[src/rtl/disp_chan_scheduler_if.sv]
// Signal bundle between the display channel scheduler and its controller/mux.
// Carries the mode controls, the event request/ack pair and the mux select/enable.
//
// Request/ack: evt_req[i] is a one-cycle pulse that latches a pending request for
// channel i; evt_ack is a one-hot, one-cycle pulse when that request is granted.
// There is no backpressure: a pending bit stays set until it is granted.
interface disp_chan_scheduler_if;
    logic [1:0] mode;
    logic [2:0] sw_sel;
    logic       step;
    logic [7:0] ch_mask;
    logic [7:0] evt_req;
    logic [2:0] Test;
    logic       EN;
    logic [7:0] evt_ack;
    logic       busy;
    logic       state_dbg;

    modport master (
        output mode, sw_sel, step, ch_mask, evt_req,
        input  Test, EN, evt_ack, busy, state_dbg
    );

    modport slave (
        input  mode, sw_sel, step, ch_mask, evt_req,
        output Test, EN, evt_ack, busy, state_dbg
    );
endinterface

[src/rtl/disp_chan_scheduler.sv]
// Channel sequencer for the 8-channel display mux: manual/auto/step/freeze modes
// with round-robin event pre-emption that restores the previous channel afterwards.
module disp_chan_scheduler #(
    parameter int DWELL = 8,
    parameter int HOLD  = 6,
    parameter int CW    = 32
) (
    input logic                  clk,
    input logic                  rst,
    disp_chan_scheduler_if.slave bus
);
    localparam logic [0:0] ST_NORM = 1'b0;
    localparam logic [0:0] ST_EVT  = 1'b1;

    localparam logic [1:0] M_MAN  = 2'b00;
    localparam logic [1:0] M_AUTO = 2'b01;
    localparam logic [1:0] M_STEP = 2'b10;
    localparam logic [1:0] M_FRZ  = 2'b11;

    localparam logic [CW-1:0] DWELL_LAST = CW'(DWELL - 1);
    localparam logic [CW-1:0] HOLD_LAST  = CW'(HOLD - 1);

    logic [0:0]    state, state_n;
    logic [2:0]    test_q, test_n;
    logic          en_q, en_n;
    logic [7:0]    ack_q, ack_n;
    logic          busy_q, busy_n;
    logic [7:0]    pend, pend_n;
    logic [2:0]    rr_ptr, rr_n;
    logic [CW-1:0] cnt, cnt_n;
    logic [2:0]    saved, saved_n;
    logic          step_q;
    logic [1:0]    mode_q;
    logic [7:0]    eligible;
    logic [2:0]    grant;

    // Next displayable channel after c, wrapping; c itself is the last candidate.
    function automatic logic [2:0] nxt_chan(input logic [2:0] c, input logic [7:0] mask);
        logic [2:0] r;
        logic [2:0] idx;
        logic       found;
        r     = c;
        found = 1'b0;
        for (int i = 1; i <= 8; i++) begin
            idx = c + 3'(i);
            if (!found && mask[idx]) begin
                r     = idx;
                found = 1'b1;
            end
        end
        return r;
    endfunction

    // First eligible channel starting at the round-robin pointer.
    function automatic logic [2:0] rr_pick(input logic [7:0] elig, input logic [2:0] ptr);
        logic [2:0] r;
        logic [2:0] idx;
        logic       found;
        r     = ptr;
        found = 1'b0;
        for (int i = 0; i < 8; i++) begin
            idx = ptr + 3'(i);
            if (!found && elig[idx]) begin
                r     = idx;
                found = 1'b1;
            end
        end
        return r;
    endfunction

    assign eligible = pend & bus.ch_mask;
    assign grant    = rr_pick(eligible, rr_ptr);

    always_comb begin
        state_n = state;
        test_n  = test_q;
        en_n    = en_q;
        ack_n   = 8'h00;
        busy_n  = busy_q;
        pend_n  = pend | bus.evt_req;
        rr_n    = rr_ptr;
        cnt_n   = cnt;
        saved_n = saved;

        case (state)
            ST_NORM: begin
                if (eligible != 8'h00 && bus.mode != M_FRZ) begin
                    // New requests in the grant cycle win over the clear.
                    pend_n  = (pend & ~(8'h01 << grant)) | bus.evt_req;
                    saved_n = test_q;
                    test_n  = grant;
                    en_n    = 1'b1;
                    busy_n  = 1'b1;
                    ack_n   = 8'h01 << grant;
                    rr_n    = grant + 3'd1;
                    cnt_n   = '0;
                    state_n = ST_EVT;
                end else begin
                    case (bus.mode)
                        M_MAN: begin
                            test_n = bus.sw_sel;
                            en_n   = bus.ch_mask[bus.sw_sel];
                        end
                        M_AUTO: begin
                            if (cnt == DWELL_LAST) begin
                                cnt_n  = '0;
                                test_n = nxt_chan(test_q, bus.ch_mask);
                            end else begin
                                cnt_n = cnt + CW'(1);
                            end
                            en_n = bus.ch_mask[test_n];
                        end
                        M_STEP: begin
                            if (bus.step && !step_q) begin
                                test_n = nxt_chan(test_q, bus.ch_mask);
                            end
                            en_n = bus.ch_mask[test_n];
                        end
                        default: begin
                            en_n = bus.ch_mask[test_q];
                        end
                    endcase
                    if (bus.mode != mode_q) begin
                        cnt_n = '0;
                    end
                end
            end
            default: begin
                if (cnt == HOLD_LAST) begin
                    state_n = ST_NORM;
                    cnt_n   = '0;
                    busy_n  = 1'b0;
                    test_n  = (bus.mode == M_MAN) ? bus.sw_sel : saved;
                    en_n    = bus.ch_mask[test_n];
                end else begin
                    cnt_n = cnt + CW'(1);
                end
            end
        endcase
    end

    // step_q and mode_q track every cycle, so step edges seen during an event are consumed.
    always_ff @(posedge clk or negedge rst) begin
        if (!rst) begin
            state  <= ST_NORM;
            test_q <= 3'd0;
            en_q   <= 1'b0;
            ack_q  <= 8'h00;
            busy_q <= 1'b0;
            pend   <= 8'h00;
            rr_ptr <= 3'd0;
            cnt    <= '0;
            saved  <= 3'd0;
            step_q <= 1'b0;
            mode_q <= 2'b00;
        end else begin
            state  <= state_n;
            test_q <= test_n;
            en_q   <= en_n;
            ack_q  <= ack_n;
            busy_q <= busy_n;
            pend   <= pend_n;
            rr_ptr <= rr_n;
            cnt    <= cnt_n;
            saved  <= saved_n;
            step_q <= bus.step;
            mode_q <= bus.mode;
        end
    end

    assign bus.Test      = test_q;
    assign bus.EN        = en_q;
    assign bus.evt_ack   = ack_q;
    assign bus.busy      = busy_q;
    assign bus.state_dbg = state;
endmodule

[src/flat_wrapper.sv]
// flat-port wrapper written by rule: the top's interface ports become plain ports
module disp_chan_scheduler_flat 
#(
    parameter int DWELL = 8,
    parameter int HOLD  = 6,
    parameter int CW    = 32
)
  (clk, rst, bus_mode, bus_sw_sel, bus_step, bus_ch_mask, bus_evt_req, bus_Test, bus_EN, bus_evt_ack, bus_busy, bus_state_dbg);
  disp_chan_scheduler_if bus_i ();
  input logic clk;
  input logic rst;
  input wire logic [$bits(bus_i.mode)-1:0] bus_mode;
  input wire logic [$bits(bus_i.sw_sel)-1:0] bus_sw_sel;
  input wire logic [$bits(bus_i.step)-1:0] bus_step;
  input wire logic [$bits(bus_i.ch_mask)-1:0] bus_ch_mask;
  input wire logic [$bits(bus_i.evt_req)-1:0] bus_evt_req;
  output wire logic [$bits(bus_i.Test)-1:0] bus_Test;
  output wire logic [$bits(bus_i.EN)-1:0] bus_EN;
  output wire logic [$bits(bus_i.evt_ack)-1:0] bus_evt_ack;
  output wire logic [$bits(bus_i.busy)-1:0] bus_busy;
  output wire logic [$bits(bus_i.state_dbg)-1:0] bus_state_dbg;
  assign bus_i.mode = bus_mode;
  assign bus_i.sw_sel = bus_sw_sel;
  assign bus_i.step = bus_step;
  assign bus_i.ch_mask = bus_ch_mask;
  assign bus_i.evt_req = bus_evt_req;
  assign bus_Test = bus_i.Test;
  assign bus_EN = bus_i.EN;
  assign bus_evt_ack = bus_i.evt_ack;
  assign bus_busy = bus_i.busy;
  assign bus_state_dbg = bus_i.state_dbg;
  disp_chan_scheduler #(.DWELL(DWELL), .HOLD(HOLD), .CW(CW)) u_core (.clk(clk), .rst(rst), .bus(bus_i));
endmodule
[config.mk]
export PLATFORM = ihp-sg13g2
export DESIGN_NAME = disp_chan_scheduler_flat
export DESIGN_NICKNAME = d
export VERILOG_FILES = /design/src/rtl/disp_chan_scheduler_if.sv /design/src/rtl/disp_chan_scheduler.sv /design/src/flat_wrapper.sv
export SDC_FILE = /design/constraint.sdc
export NUM_CORES = 1
export LEC_CHECK = 0
export ABC_CLOCK_PERIOD_IN_PS = 4090
export BUFFER_PORTS_ARGS = -buffer_cell sg13g2_buf_2
export CAP_MARGIN = 20
export CORE_MARGIN = 24
export CORE_UTILIZATION = 40
export DETAILED_ROUTE_END_ITERATION = 12
export PLACE_DENSITY = 0.59
export SYNTH_ARGS = -nofsm -noshare
export SYNTH_HDL_FRONTEND = slang
export SYNTH_SLANG_ARGS = --single-unit
[constraint.sdc]
create_clock -name clk -period 4.09 [get_ports clk]
set_input_delay 0.818 -clock clk [delete_from_list [all_inputs] [get_ports clk]]
set_output_delay 0.818 -clock clk [all_outputs]
set_load 0.01 [all_outputs]
==> flow_summary.yaml, run 1 <==
placed_design:
  place.gp.congestion: 0.4822
  io_buffer_count: 37
  dp_hpwl_mm: 18.10
worst_setup_path:
  timing.critical_path.from_type: "input port"
  path_class: "in2reg"
  worst-endpoint-required_ns: 4.25
  worst_r2r_endpoint: "u_core.bus.EN"
  setup.reg_to_reg.worst_slack_ns: 1.42
  max_fo_critical_path: 7
  cp_top_family: "simple AND/OR/NAND/NOR gates"
  crit_path_max_incr_delay_ns: 0.26
  worstPathCellList: "buf_2, buf_1, mux2_1, buf_1, mux4_1, or3_1, a221oi_1, or4_1, and4_1, mux2_1, a221oi_1, nor3_1, a22oi_1"
  path_buf_inv: 3
  worst_ep_arrival_time_ns: 3.00
  regToRegStartpoint: "u_core.bus.Test[2]"
  rr_worst_depth: 12
  cell_with_the_largest_stage_delay_on_the_worst_path: "a221oi_1"
  worstSetupEndpointType: "flop"
synthesis:
  compound_gate_fraction_of_synth_area_pct: 15.11
  yosys_warnings: 1
  synth.cell_area_sq_mm: 0.01072
  post_synth_mux_area_share_pct: 15.19
  synth_cell_type_count: 37
  synth_nets: 759
  synthesis.instances: 735
  synth_comb_area_leader: "simple AND/OR/NAND/NOR gates"
  syn-mean-instance-area_sq_um: 14.58
  synth_xor_area_share_pct: 3.792
  synth-seq-cells: 63
  yosys.area_share.simple_pct: 26.80
  synth.yosys.seq_area_share_pct: 28.80
pwr:
  pwr-share-clk_pct: 22.7
  total_switching_power_mw: 1.222
  p_seq_share_pct: 29.2
  share_comb_of_total_power_pct: 48.1
  irDropWorstVdd_uv: 4457
  powerDensity_mw_per_mm2: 308.6
  leakagePower_nw: 971.5
  cellInternalPower_mw: 2.298
  report.power.total_mw: 3.522
  switching_share_pct: 34.71
cts:
  ctsHtreeMaxLevel: 4
  cts-hold-fix-buffers: 0
  clk_transition_reported_paths_ns: 0.03
  cts.sink_count: 63
  worstSkewPairLatency_ns: 0.29
  cts_made_buffers: 17
  cts_resized: 0
  library_cell_used_as_clock_root_buffer: "buf_8"
  clock_tree.buffer_depth: 2
  post-cts-setup-buffers: 0
  tritoncts_clock_tree: "built"
sta:
  totalNegativeSetupSlack_ns: 0
  hold_viol: 0
  finalCritPeriodShare_pct: 69.51
  maxSlewViolCount: 0
  timing.slew.headroom_pct: 80.19
  final-setup-viol-count: 0
  finalClockSkew_ns: 0.002951
  timing_worst_slew_pin_value_ns: 0.4966
  drv_fanout: 1
  rsz_0062_raised_after_global_routing: "false"
  layout_min_cycle_time_ns: 2.843
  achievable-frequency_mhz: 351.8
  fin_hold_ws_ns: 0.3043
cells_and_area:
  insertedDiodeCount: 0
  layout.cells.most_common_list: "78 x o21ai_1, 69 x buf_1, 63 x dfrbpq_1"
  layout.core_utilization_pct: 43.91
  layout_commonest_cell: "o21ai_1"
  design.final.nets: 804
  final_layout_size_suffix_gt1_share_pct: 8.858
  layout-area-overhead-vs-synth_pct: 6.467
worst_hold_path:
  worstHoldPathType: "reg2reg"
  hp-start: "u_core.bus.busy"
  hold_depth: 2
  whs_endpoint: "u_core.bus.busy"
die:
  tapcell.inserted: 0
  floorplan.io_pins: 38
  dieArea_sq_mm: 0.04481
  initial_utilization_pct: 41.24
  floorplan.core_area_sq_mm: 0.02599
  placementRows: 42
  chipHeight_um: 211.7
  dieWidth_um: 211.7
grt:
  grt_antenna_before_repair: 0
  grt_first_pass_wirelength_mm: 35.80
  grt_start_max_net_pins: 17
  grt-ovfl-total: 0
  grtUsageTotal_pct: 6.728
  first_global_vias: 5476
detailed_routing:
  initialDrtViolationCount: 388
  wl_per_cell_um: 28.98
  route.layer.metal2.wl_mm: 11.51
  detailedRoute.firstPassIterationCount: 5
  drt_wl_total_mm: 22.57
  vias: 5509
  vias_per_cell: 7.072
  detailroute.wirelength.metal4_um: 807
  antenna_violating_nets_left: 0
  wl_metal3_mm: 10.26
  drc_errors: 0
run:
  drv.max_cap_violation_count: 0
outcome:
  violations: "max-fanout violations"
  outcome: "finished, violations left"
area by class of cell:
class                      count  area (sq um)
multi-input combinational    555          6526
inverter                      37         206.8
timing repair buffer         106         836.4
clock buffer                  17         749.3
clock inverter                 1         5.443
sequential                    63          3086
fill                        1592         14580
power by group through the flow:
stage | registers [mW] | logic (mW) | clock network (mW)
2_1_floorplan | 0.999 | 1.47 | 0
3_3_place_gp | 1.03 | 1.65 | 0
3_5_place_dp | 1.03 | 1.67 | 0
4_1_cts | 1.03 | 1.67 | 0.813
5_1_grt | 1.04 | 1.84 | 0.842
6_report | 1.03 | 1.70 | 0.799
how the worst max path moves through the flow:
stage	start	to	slack [ns]	cells past startpoint
2_1_floorplan	bus_ch_mask[4]	u_core.pend[5]	1.54	14
3_3_place_gp	bus_ch_mask[3]	u_core.pend[1]	1.11	13
3_5_place_dp	bus_ch_mask[5]	u_core.bus.EN	1.00	13
4_1_cts	bus_ch_mask[5]	u_core.bus.EN	1.31	13
5_1_grt	bus_ch_mask[5]	u_core.bus.EN	1.07	13
6_report	bus_ch_mask[5]	u_core.bus.EN	1.25	13
logic make-up (layout without fill, tap and decap cells):
family                 count (synthesis)  count (layout)
multiplexers                          60              60
AO/OA/AOI/OAI                        159             159
XOR/XNOR                              28              28
AND/OR/NAND/NOR                      308             308
buffers and inverters                117             161
flip-flops                            63              63
cells in the mapped netlist (all sizes together):
cell	instances	area [sq um]
xor2	12	174.2
xnor2	16	232.2
nor3	19	186.9
or4	7	101.6
and3	4	50.80
nand2	57	413.7
a21oi	38	361.1
nand2b	14	127.0
buf	80	898.1
or3	2	25.40
mux2	33	598.8
a221oi	16	232.2
and4	9	130.6
a21o	14	177.8
inv	37	206.8
dfrbpq	63	3086
nor2b	22	199.6
o21ai	78	707.6
nor4	24	315.7
mux4	27	1029
nand3	25	226.8
nand4	13	141.5
a22oi	13	141.0
nand3b	12	152.4
and2	29	264.9
nor2	62	453.6
or2	9	81.65
layer usage:
metal / track usage [%] / up-vias / part of all wire, %
Metal4: 0 / 2 / 3.6
Metal3: 10.81 / 177 / 45
Metal2: 16.72 / 2558 / 51
Metal5: 0 / - / 0.027
Metal1: - / 2772 / -
sequential cells by signal, summed over array words and instances (netlist names), 2 cells and up:
name                cells
u_core.mode_q           2
u_core.saved            3
u_core.rr_ptr           3
u_core.bus.evt_ack      8
u_core.cnt             32
u_core.bus.Test         3
u_core.pend             8
worst reg2reg max path: stages (launching register included):
cell	delay, ns
dfrbpq_1	0.27
buf_1	0.27
mux2_1	0.25
buf_1	0.14
mux4_1	0.25
or3_1	0.16
a221oi_1	0.26
or4_1	0.20
and4_1	0.22
mux2_1	0.20
a221oi_1	0.18
nor3_1	0.08
a22oi_1	0.08
metrics by stage:
| step | cells | setup WS, ns | instance area (sq um) |
|---|---|---|---|
| floorplan | 735 | 1.538 | 10720 |
| global placement | 761 | 1.110 | 10660 |
| detailed placement | 761 | 1.003 | 10660 |
| CTS | 779 | 1.310 | 11410 |
| global route | 779 | 1.070 | 11410 |
| finish | 779 | 1.247 | 11410 |
No activity file was read; power rests on OpenSTA's default activity.
==> run 2, diff against run 1 <==
ABC_CLOCK_PERIOD_IN_PS = 2600   (was 4090)
PLACE_DENSITY = 0.61   (was 0.59)
clock period = 2.6 ns   (was 4.09 ns; I/O delays follow)
==> run 2 against run 1 <==
  * Global-route usage is 0.21 points higher
  * Critical path type is now reg2reg
  * Clock power is 59% higher
  * Power is 59% higher
  * First-iteration DRC count is 4.4% higher
  * Sequential share of layout area is 0.28 points lower
  * Critical path depth is 1 higher
  * Register-to-register slack worse by 1.2 ns
  * Worst setup slack worse by 1.0 ns
  * The run still ends with max-fanout violations unresolved
  * Count of clock-buffer cells in the layout stayed put
  * Via count is 3.9% higher
  * Cell count is 1.5% higher
  * Critical endpoint is now u_core.pend[5]
==> flow_summary.yaml, run 2 (synthesis gave the netlist of run 1 again) <==
outcome:
  outcome: "finished, violations left"
  violations: "max-fanout violations"
grt:
  grt_antenna_before_repair: 0
  grt-ovfl-total: 0
  grtUsageTotal_pct: 6.935
  first_global_vias: 5525
  grt_start_max_net_pins: 17
  grt_first_pass_wirelength_mm: 36.86
sta:
  timing_worst_slew_pin_value_ns: 0.3494
  totalNegativeSetupSlack_ns: 0
  hold_viol: 0
  achievable-frequency_mhz: 418.5
  drv_fanout: 1
  layout_min_cycle_time_ns: 2.390
  finalClockSkew_ns: 0.007215
  final-setup-viol-count: 0
  fin_hold_ws_ns: 0.2941
  maxSlewViolCount: 0
  finalCritPeriodShare_pct: 91.91
  rsz_0062_raised_after_global_routing: "false"
  timing.slew.headroom_pct: 86.06
worst_setup_path:
  worstSetupEndpointType: "flop"
  regToRegStartpoint: "u_core.rr_ptr[1]"
  timing.critical_path.from_type: "flop"
  worst_r2r_endpoint: "u_core.pend[5]"
  setup.reg_to_reg.worst_slack_ns: 0.21
  rr_worst_depth: 14
  max_fo_critical_path: 8
  path_class: "reg2reg"
  worst_ep_arrival_time_ns: 2.57
  crit_start: "u_core.rr_ptr[1]"
  worst-endpoint-required_ns: 2.78
cells_and_area:
  final_cells: 791
  largest_reg_by_ff_count: "u_core.cnt"
  layout.cells.most_common_list: "78 x o21ai_1, 70 x buf_1, 63 x dfrbpq_1"
  design.final.nets: 816
  layout-area-overhead-vs-synth_pct: 7.601
  final_layout_size_suffix_gt1_share_pct: 10.11
  insertedDiodeCount: 0
  layout_commonest_cell: "o21ai_1"
  filler_cell_count: 1600
  layout.core_utilization_pct: 44.38
  largest_reg_flops: 32
  postLayoutCellArea_sq_mm: 0.01153
die:
  dieWidth_um: 211.7
  initial_utilization_pct: 41.24
  floorplan.io_pins: 38
  placementRows: 42
  dieArea_sq_mm: 0.04481
  floorplan.core_area_sq_mm: 0.02599
  chipHeight_um: 211.7
  tapcell.inserted: 0
detailed_routing:
  detailedRoute.firstPassIterationCount: 4
  initialDrtViolationCount: 405
  antenna_violating_nets_left: 0
  vias_per_cell: 7.236
  wl_per_cell_um: 29.29
  vias: 5724
  drc_errors: 0
  drt_wl_total_mm: 23.17
placed_design:
  place_area_sq_mm: 0.01078
  io_buffer_count: 37
  dp_hpwl_mm: 18.71
  place_inst: 773
  place.gp.congestion: 0.5041
cts:
  worstSkewPairLatency_ns: 0.29
  cts-hold-fix-buffers: 0
  clk_transition_reported_paths_ns: 0.03
  ctsHtreeMaxLevel: 4
  tritoncts_clock_tree: "built"
  cts.sink_count: 63
  cts_made_buffers: 17
  cts_resized: 0
  library_cell_used_as_clock_root_buffer: "buf_8"
  clock_tree.buffer_depth: 2
  post-cts-setup-buffers: 0
pwr:
  pwr-share-clk_pct: 22.7
  switching_share_pct: 35.05
  powerDensity_mw_per_mm2: 486.7
  share_comb_of_total_power_pct: 48.2
  leakagePower_nw: 963.0
  cellInternalPower_mw: 3.644
  irDropWorstVdd_uv: 3099
  total_switching_power_mw: 1.967
  p_seq_share_pct: 29.1
worst_hold_path:
  hp-start: "u_core.saved[1]"
  whs_endpoint: "u_core.saved[1]"
  hold_depth: 2
  worstHoldPathType: "reg2reg"
run:
  drv.max_cap_violation_count: 0
run 2: changes by cell type in the layout (fill, tap and decap cells not counted), sizes merged:
cell,change
buf,+12
run 2: worst max path at each step:
stage	to	slack (ns)	depth (start not counted)
detailed placement	u_core.pend[5]	0.13	11
floorplan	u_core.pend[5]	0.35	14
global placement	u_core.bus.Test[1]	0.17	13
global route	u_core.pend[5]	0.05	14
CTS	u_core.pend[5]	0.23	14
finish	u_core.pend[5]	0.21	14
run 2: area by class of cell:
| cell class | count | area [sq um] | area share [%] |
|---|---|---|---|
| Clock buffer | 17 | 749.3 | 6.498 |
| Inverter | 37 | 206.8 | 1.794 |
| Clock inverter | 1 | 5.443 | 0.04720 |
| Sequential cell | 63 | 3086 | 26.76 |
| Multi-Input combinational cell | 555 | 6526 | 56.59 |
| Timing Repair Buffer | 118 | 958.0 | 8.307 |
run 2: routing by layer:
layer	GRT usage, %	wire length, um	up-vias
Metal3	10.96	10330	231
Metal4	0.08795	1039	2
Metal1	-	-	2803
Metal5	0	18	-
Metal2	17.38	11780	2688
run 2: metrics by stage:
step	total power, mW	setup slack, ns
2_1_floorplan	3.876	0.3464
3_3_place_gp	4.249	0.1682
3_5_place_dp	4.294	0.1309
4_1_cts	5.593	0.2303
5_1_grt	5.918	0.04916
6_report	5.613	0.2103
run 2: critical path, stage by stage (launching register included):
cell	delay [ns]
dfrbpq_1	0.29
buf_8	0.14
buf_1	0.16
buf_1	0.12
nand3_1	0.10
o21ai_1	0.07
mux4_1	0.27
nand4_1	0.14
nand4_1	0.09
nand2b_1	0.08
a21oi_1	0.07
a21o_1	0.21
buf_1	0.15
or4_1	0.25
a21o_1	0.13
run 2: power by group through the flow:
| stage | clock [mW] | combinational (mW) | sequential, mW |
|---|---|---|---|
| 2_1_floorplan | 0 | 2.30 | 1.57 |
| 3_3_place_gp | 0 | 2.61 | 1.64 |
| 3_5_place_dp | 0 | 2.65 | 1.64 |
| 4_1_cts | 1.30 | 2.67 | 1.63 |
| 5_1_grt | 1.34 | 2.93 | 1.65 |
| 6_report | 1.27 | 2.71 | 1.63 |
==> run 3, diff against run 2 <==
ABC_CLOCK_PERIOD_IN_PS = 2710   (was 2600)
PLACE_DENSITY = 0.54   (was 0.61)
clock period = 2.71 ns   (was 2.6 ns; I/O delays follow)
==> run 3 against run 2 <==
  * The flow still finishes with violations (max-fanout violations)
  * Core utilization down 0.17 points
  * Critical path type unchanged
  * Combinational power down 6%
  * Cell area down 0.38%
  * Clock skew down 0.0031 ns
  * Worst hold slack worse by 0.0078 ns
  * Clock power down 6%
  * Via count down 3.7%
  * Count of clock-buffer cells in the layout unchanged
  * Critical endpoint is now u_core.bus.EN
  * Sequential share of layout area up 0.10 points
==> flow_summary.yaml, run 3 (synthesis gave the netlist of run 1 again) <==
die:
  placementRows: 42
  dieArea_sq_mm: 0.04481
  floorplan.core_area_sq_mm: 0.02599
  dieWidth_um: 211.7
  tapcell.inserted: 0
  initial_utilization_pct: 41.24
  chipHeight_um: 211.7
  floorplan.io_pins: 38
pwr:
  p_seq_share_pct: 29.4
  irDropWorstVdd_uv: 4390
  report.power.total_mw: 5.321
  pwr-share-clk_pct: 22.6
  powerDensity_mw_per_mm2: 463.2
  cellInternalPower_mw: 3.476
  total_switching_power_mw: 1.844
  leakagePower_nw: 969.2
  switching_share_pct: 34.65
  share_comb_of_total_power_pct: 48.0
placed_design:
  place_area_sq_mm: 0.01073
  dp_hpwl_mm: 18.19
  place_inst: 771
  io_buffer_count: 37
  place.gp.congestion: 0.4979
worst_setup_path:
  timing.critical_path.from_type: "flop"
  critical_path_s_most_frequent_cell: "a221oi_1"
  worst_r2r_endpoint: "u_core.bus.EN"
  worst_ep_arrival_time_ns: 2.52
  regToRegStartpoint: "u_core.bus.Test[2]"
  worstSetupEndpointType: "flop"
  path_class: "reg2reg"
  cell_with_the_largest_stage_delay_on_the_worst_path: "dfrbpq_1"
  setup.reg_to_reg.worst_slack_ns: 0.35
  worst-endpoint-required_ns: 2.87
  crit_path_max_incr_delay_ns: 0.32
  max_fo_critical_path: 8
  worstPathCellList: "buf_2, mux2_1, buf_1, mux4_1, nor4_2, a21o_1, o21ai_1, a221oi_1, or4_1, a221oi_1, nor3_1, a22oi_1"
  rr_worst_depth: 12
cells_and_area:
  filler_cell_count: 1576
  seq_area_sq_mm: 0.003086
  layout_commonest_cell: "o21ai_1"
  design.final.nets: 814
  layout.cells.most_common_list: "78 x o21ai_1, 76 x buf_1, 63 x dfrbpq_1"
  final_layout_size_suffix_gt1_share_pct: 9.125
  final_cells: 789
  largest_reg_flops: 32
  layout-area-overhead-vs-synth_pct: 7.195
  layout.core_utilization_pct: 44.21
  multi_input_area_sq_mm: 0.006526
  largest_reg_by_ff_count: "u_core.cnt"
  insertedDiodeCount: 0
  postLayoutCellArea_sq_mm: 0.01149
grt:
  grt_start_max_net_pins: 17
  grt_antenna_before_repair: 0
  first_global_vias: 5625
  grt_first_pass_wirelength_mm: 36.00
  grt-ovfl-total: 0
  grtUsageTotal_pct: 6.763
detailed_routing:
  wl_metal3_mm: 10.54
  detailedRoute.firstPassIterationCount: 5
  topRoutingLayerUsed: "Metal5"
  antenna_violating_nets_left: 0
  wl_per_cell_um: 28.85
  vias: 5510
  drt_wl_total_mm: 22.76
  route.layer.metal2.wl_mm: 11.41
  drc_errors: 0
  vias_per_cell: 6.984
  initialDrtViolationCount: 328
  detailroute.wirelength.metal4_um: 796
sta:
  finalCritPeriodShare_pct: 87.08
  layout_min_cycle_time_ns: 2.360
  maxSlewViolCount: 0
  finalClockSkew_ns: 0.004096
  rsz_0062_raised_after_global_routing: "false"
  final-setup-viol-count: 0
  achievable-frequency_mhz: 423.8
  drv_fanout: 1
  totalNegativeSetupSlack_ns: 0
  timing.slew.headroom_pct: 86.06
  timing_worst_slew_pin_value_ns: 0.3495
  hold_viol: 0
cts:
  tritoncts_clock_tree: "built"
  cts_resized: 0
  library_cell_used_as_clock_root_buffer: "buf_8"
  cts-hold-fix-buffers: 0
  cts_made_buffers: 17
  clk_transition_reported_paths_ns: 0.03
  clock_tree.buffer_depth: 2
  post-cts-setup-buffers: 0
  ctsHtreeMaxLevel: 4
  worstSkewPairLatency_ns: 0.29
  cts.sink_count: 63
worst_hold_path:
  hold_depth: 2
  worstHoldPathType: "reg2reg"
  whs_endpoint: "u_core.saved[1]"
  hp-start: "u_core.saved[1]"
outcome:
  outcome: "finished, violations left"
  violations: "max-fanout violations"
run:
  drv.max_cap_violation_count: 0
run 3: stage by stage:
step	setup WS (ns)	hold WS (ns)
after floorplan	0.4344	0.2623
after global placement	0.2248	0.2842
after detailed placement	0.1910	0.2844
after CTS	0.3377	0.2921
after global routing	0.1523	0.3122
final	0.3502	0.2862
run 3: power groups by stage:
| stage | combinational [mW] | clock (mW) | sequential, mW |
|---|---|---|---|
| detailed placement | 2.52 | 0 | 1.58 |
| finish | 2.55 | 1.20 | 1.56 |
| global route | 2.78 | 1.26 | 1.58 |
| CTS | 2.53 | 1.22 | 1.57 |
| global placement | 2.51 | 0 | 1.58 |
| floorplan | 2.21 | 0 | 1.51 |
run 3: how the worst max path moves through the flow:
stage	startpoint	to	slack, ns	depth (start not counted)
3_5_place_dp	bus_ch_mask[1]	u_core.pend[0]	0.19	12
4_1_cts	u_core.bus.Test[2]	u_core.bus.EN	0.34	12
2_1_floorplan	bus_ch_mask[4]	u_core.pend[5]	0.43	14
3_3_place_gp	bus_ch_mask[1]	u_core.pend[5]	0.22	13
5_1_grt	u_core.bus.Test[2]	u_core.bus.EN	0.15	13
6_report	u_core.bus.Test[2]	u_core.bus.EN	0.35	12
run 3: routing by layer:
layer   track usage, %  up-vias
Metal5               0        -
Metal4         0.05863        2
Metal3           11.36      153
Metal2           16.12     2564
Metal1               -     2791
run 3: layout make-up:
type	instances	area share (%)
clock buffers	17	6.522
clock inverters	1	0.04738
multi-input cells	555	56.81
repair buffers	116	7.960
inverters	37	1.800
flip-flops and latches	63	26.86
run 3: critical path, delay by kind of cell (launching register included):
family | cells | cell delay (ns)
flip-flops | 1 | 0.32
multiplexers | 2 | 0.42
buffers and inverters | 2 | 0.34
AND/OR/NAND/NOR | 3 | 0.52
AO/OA/AOI/OAI | 5 | 0.61
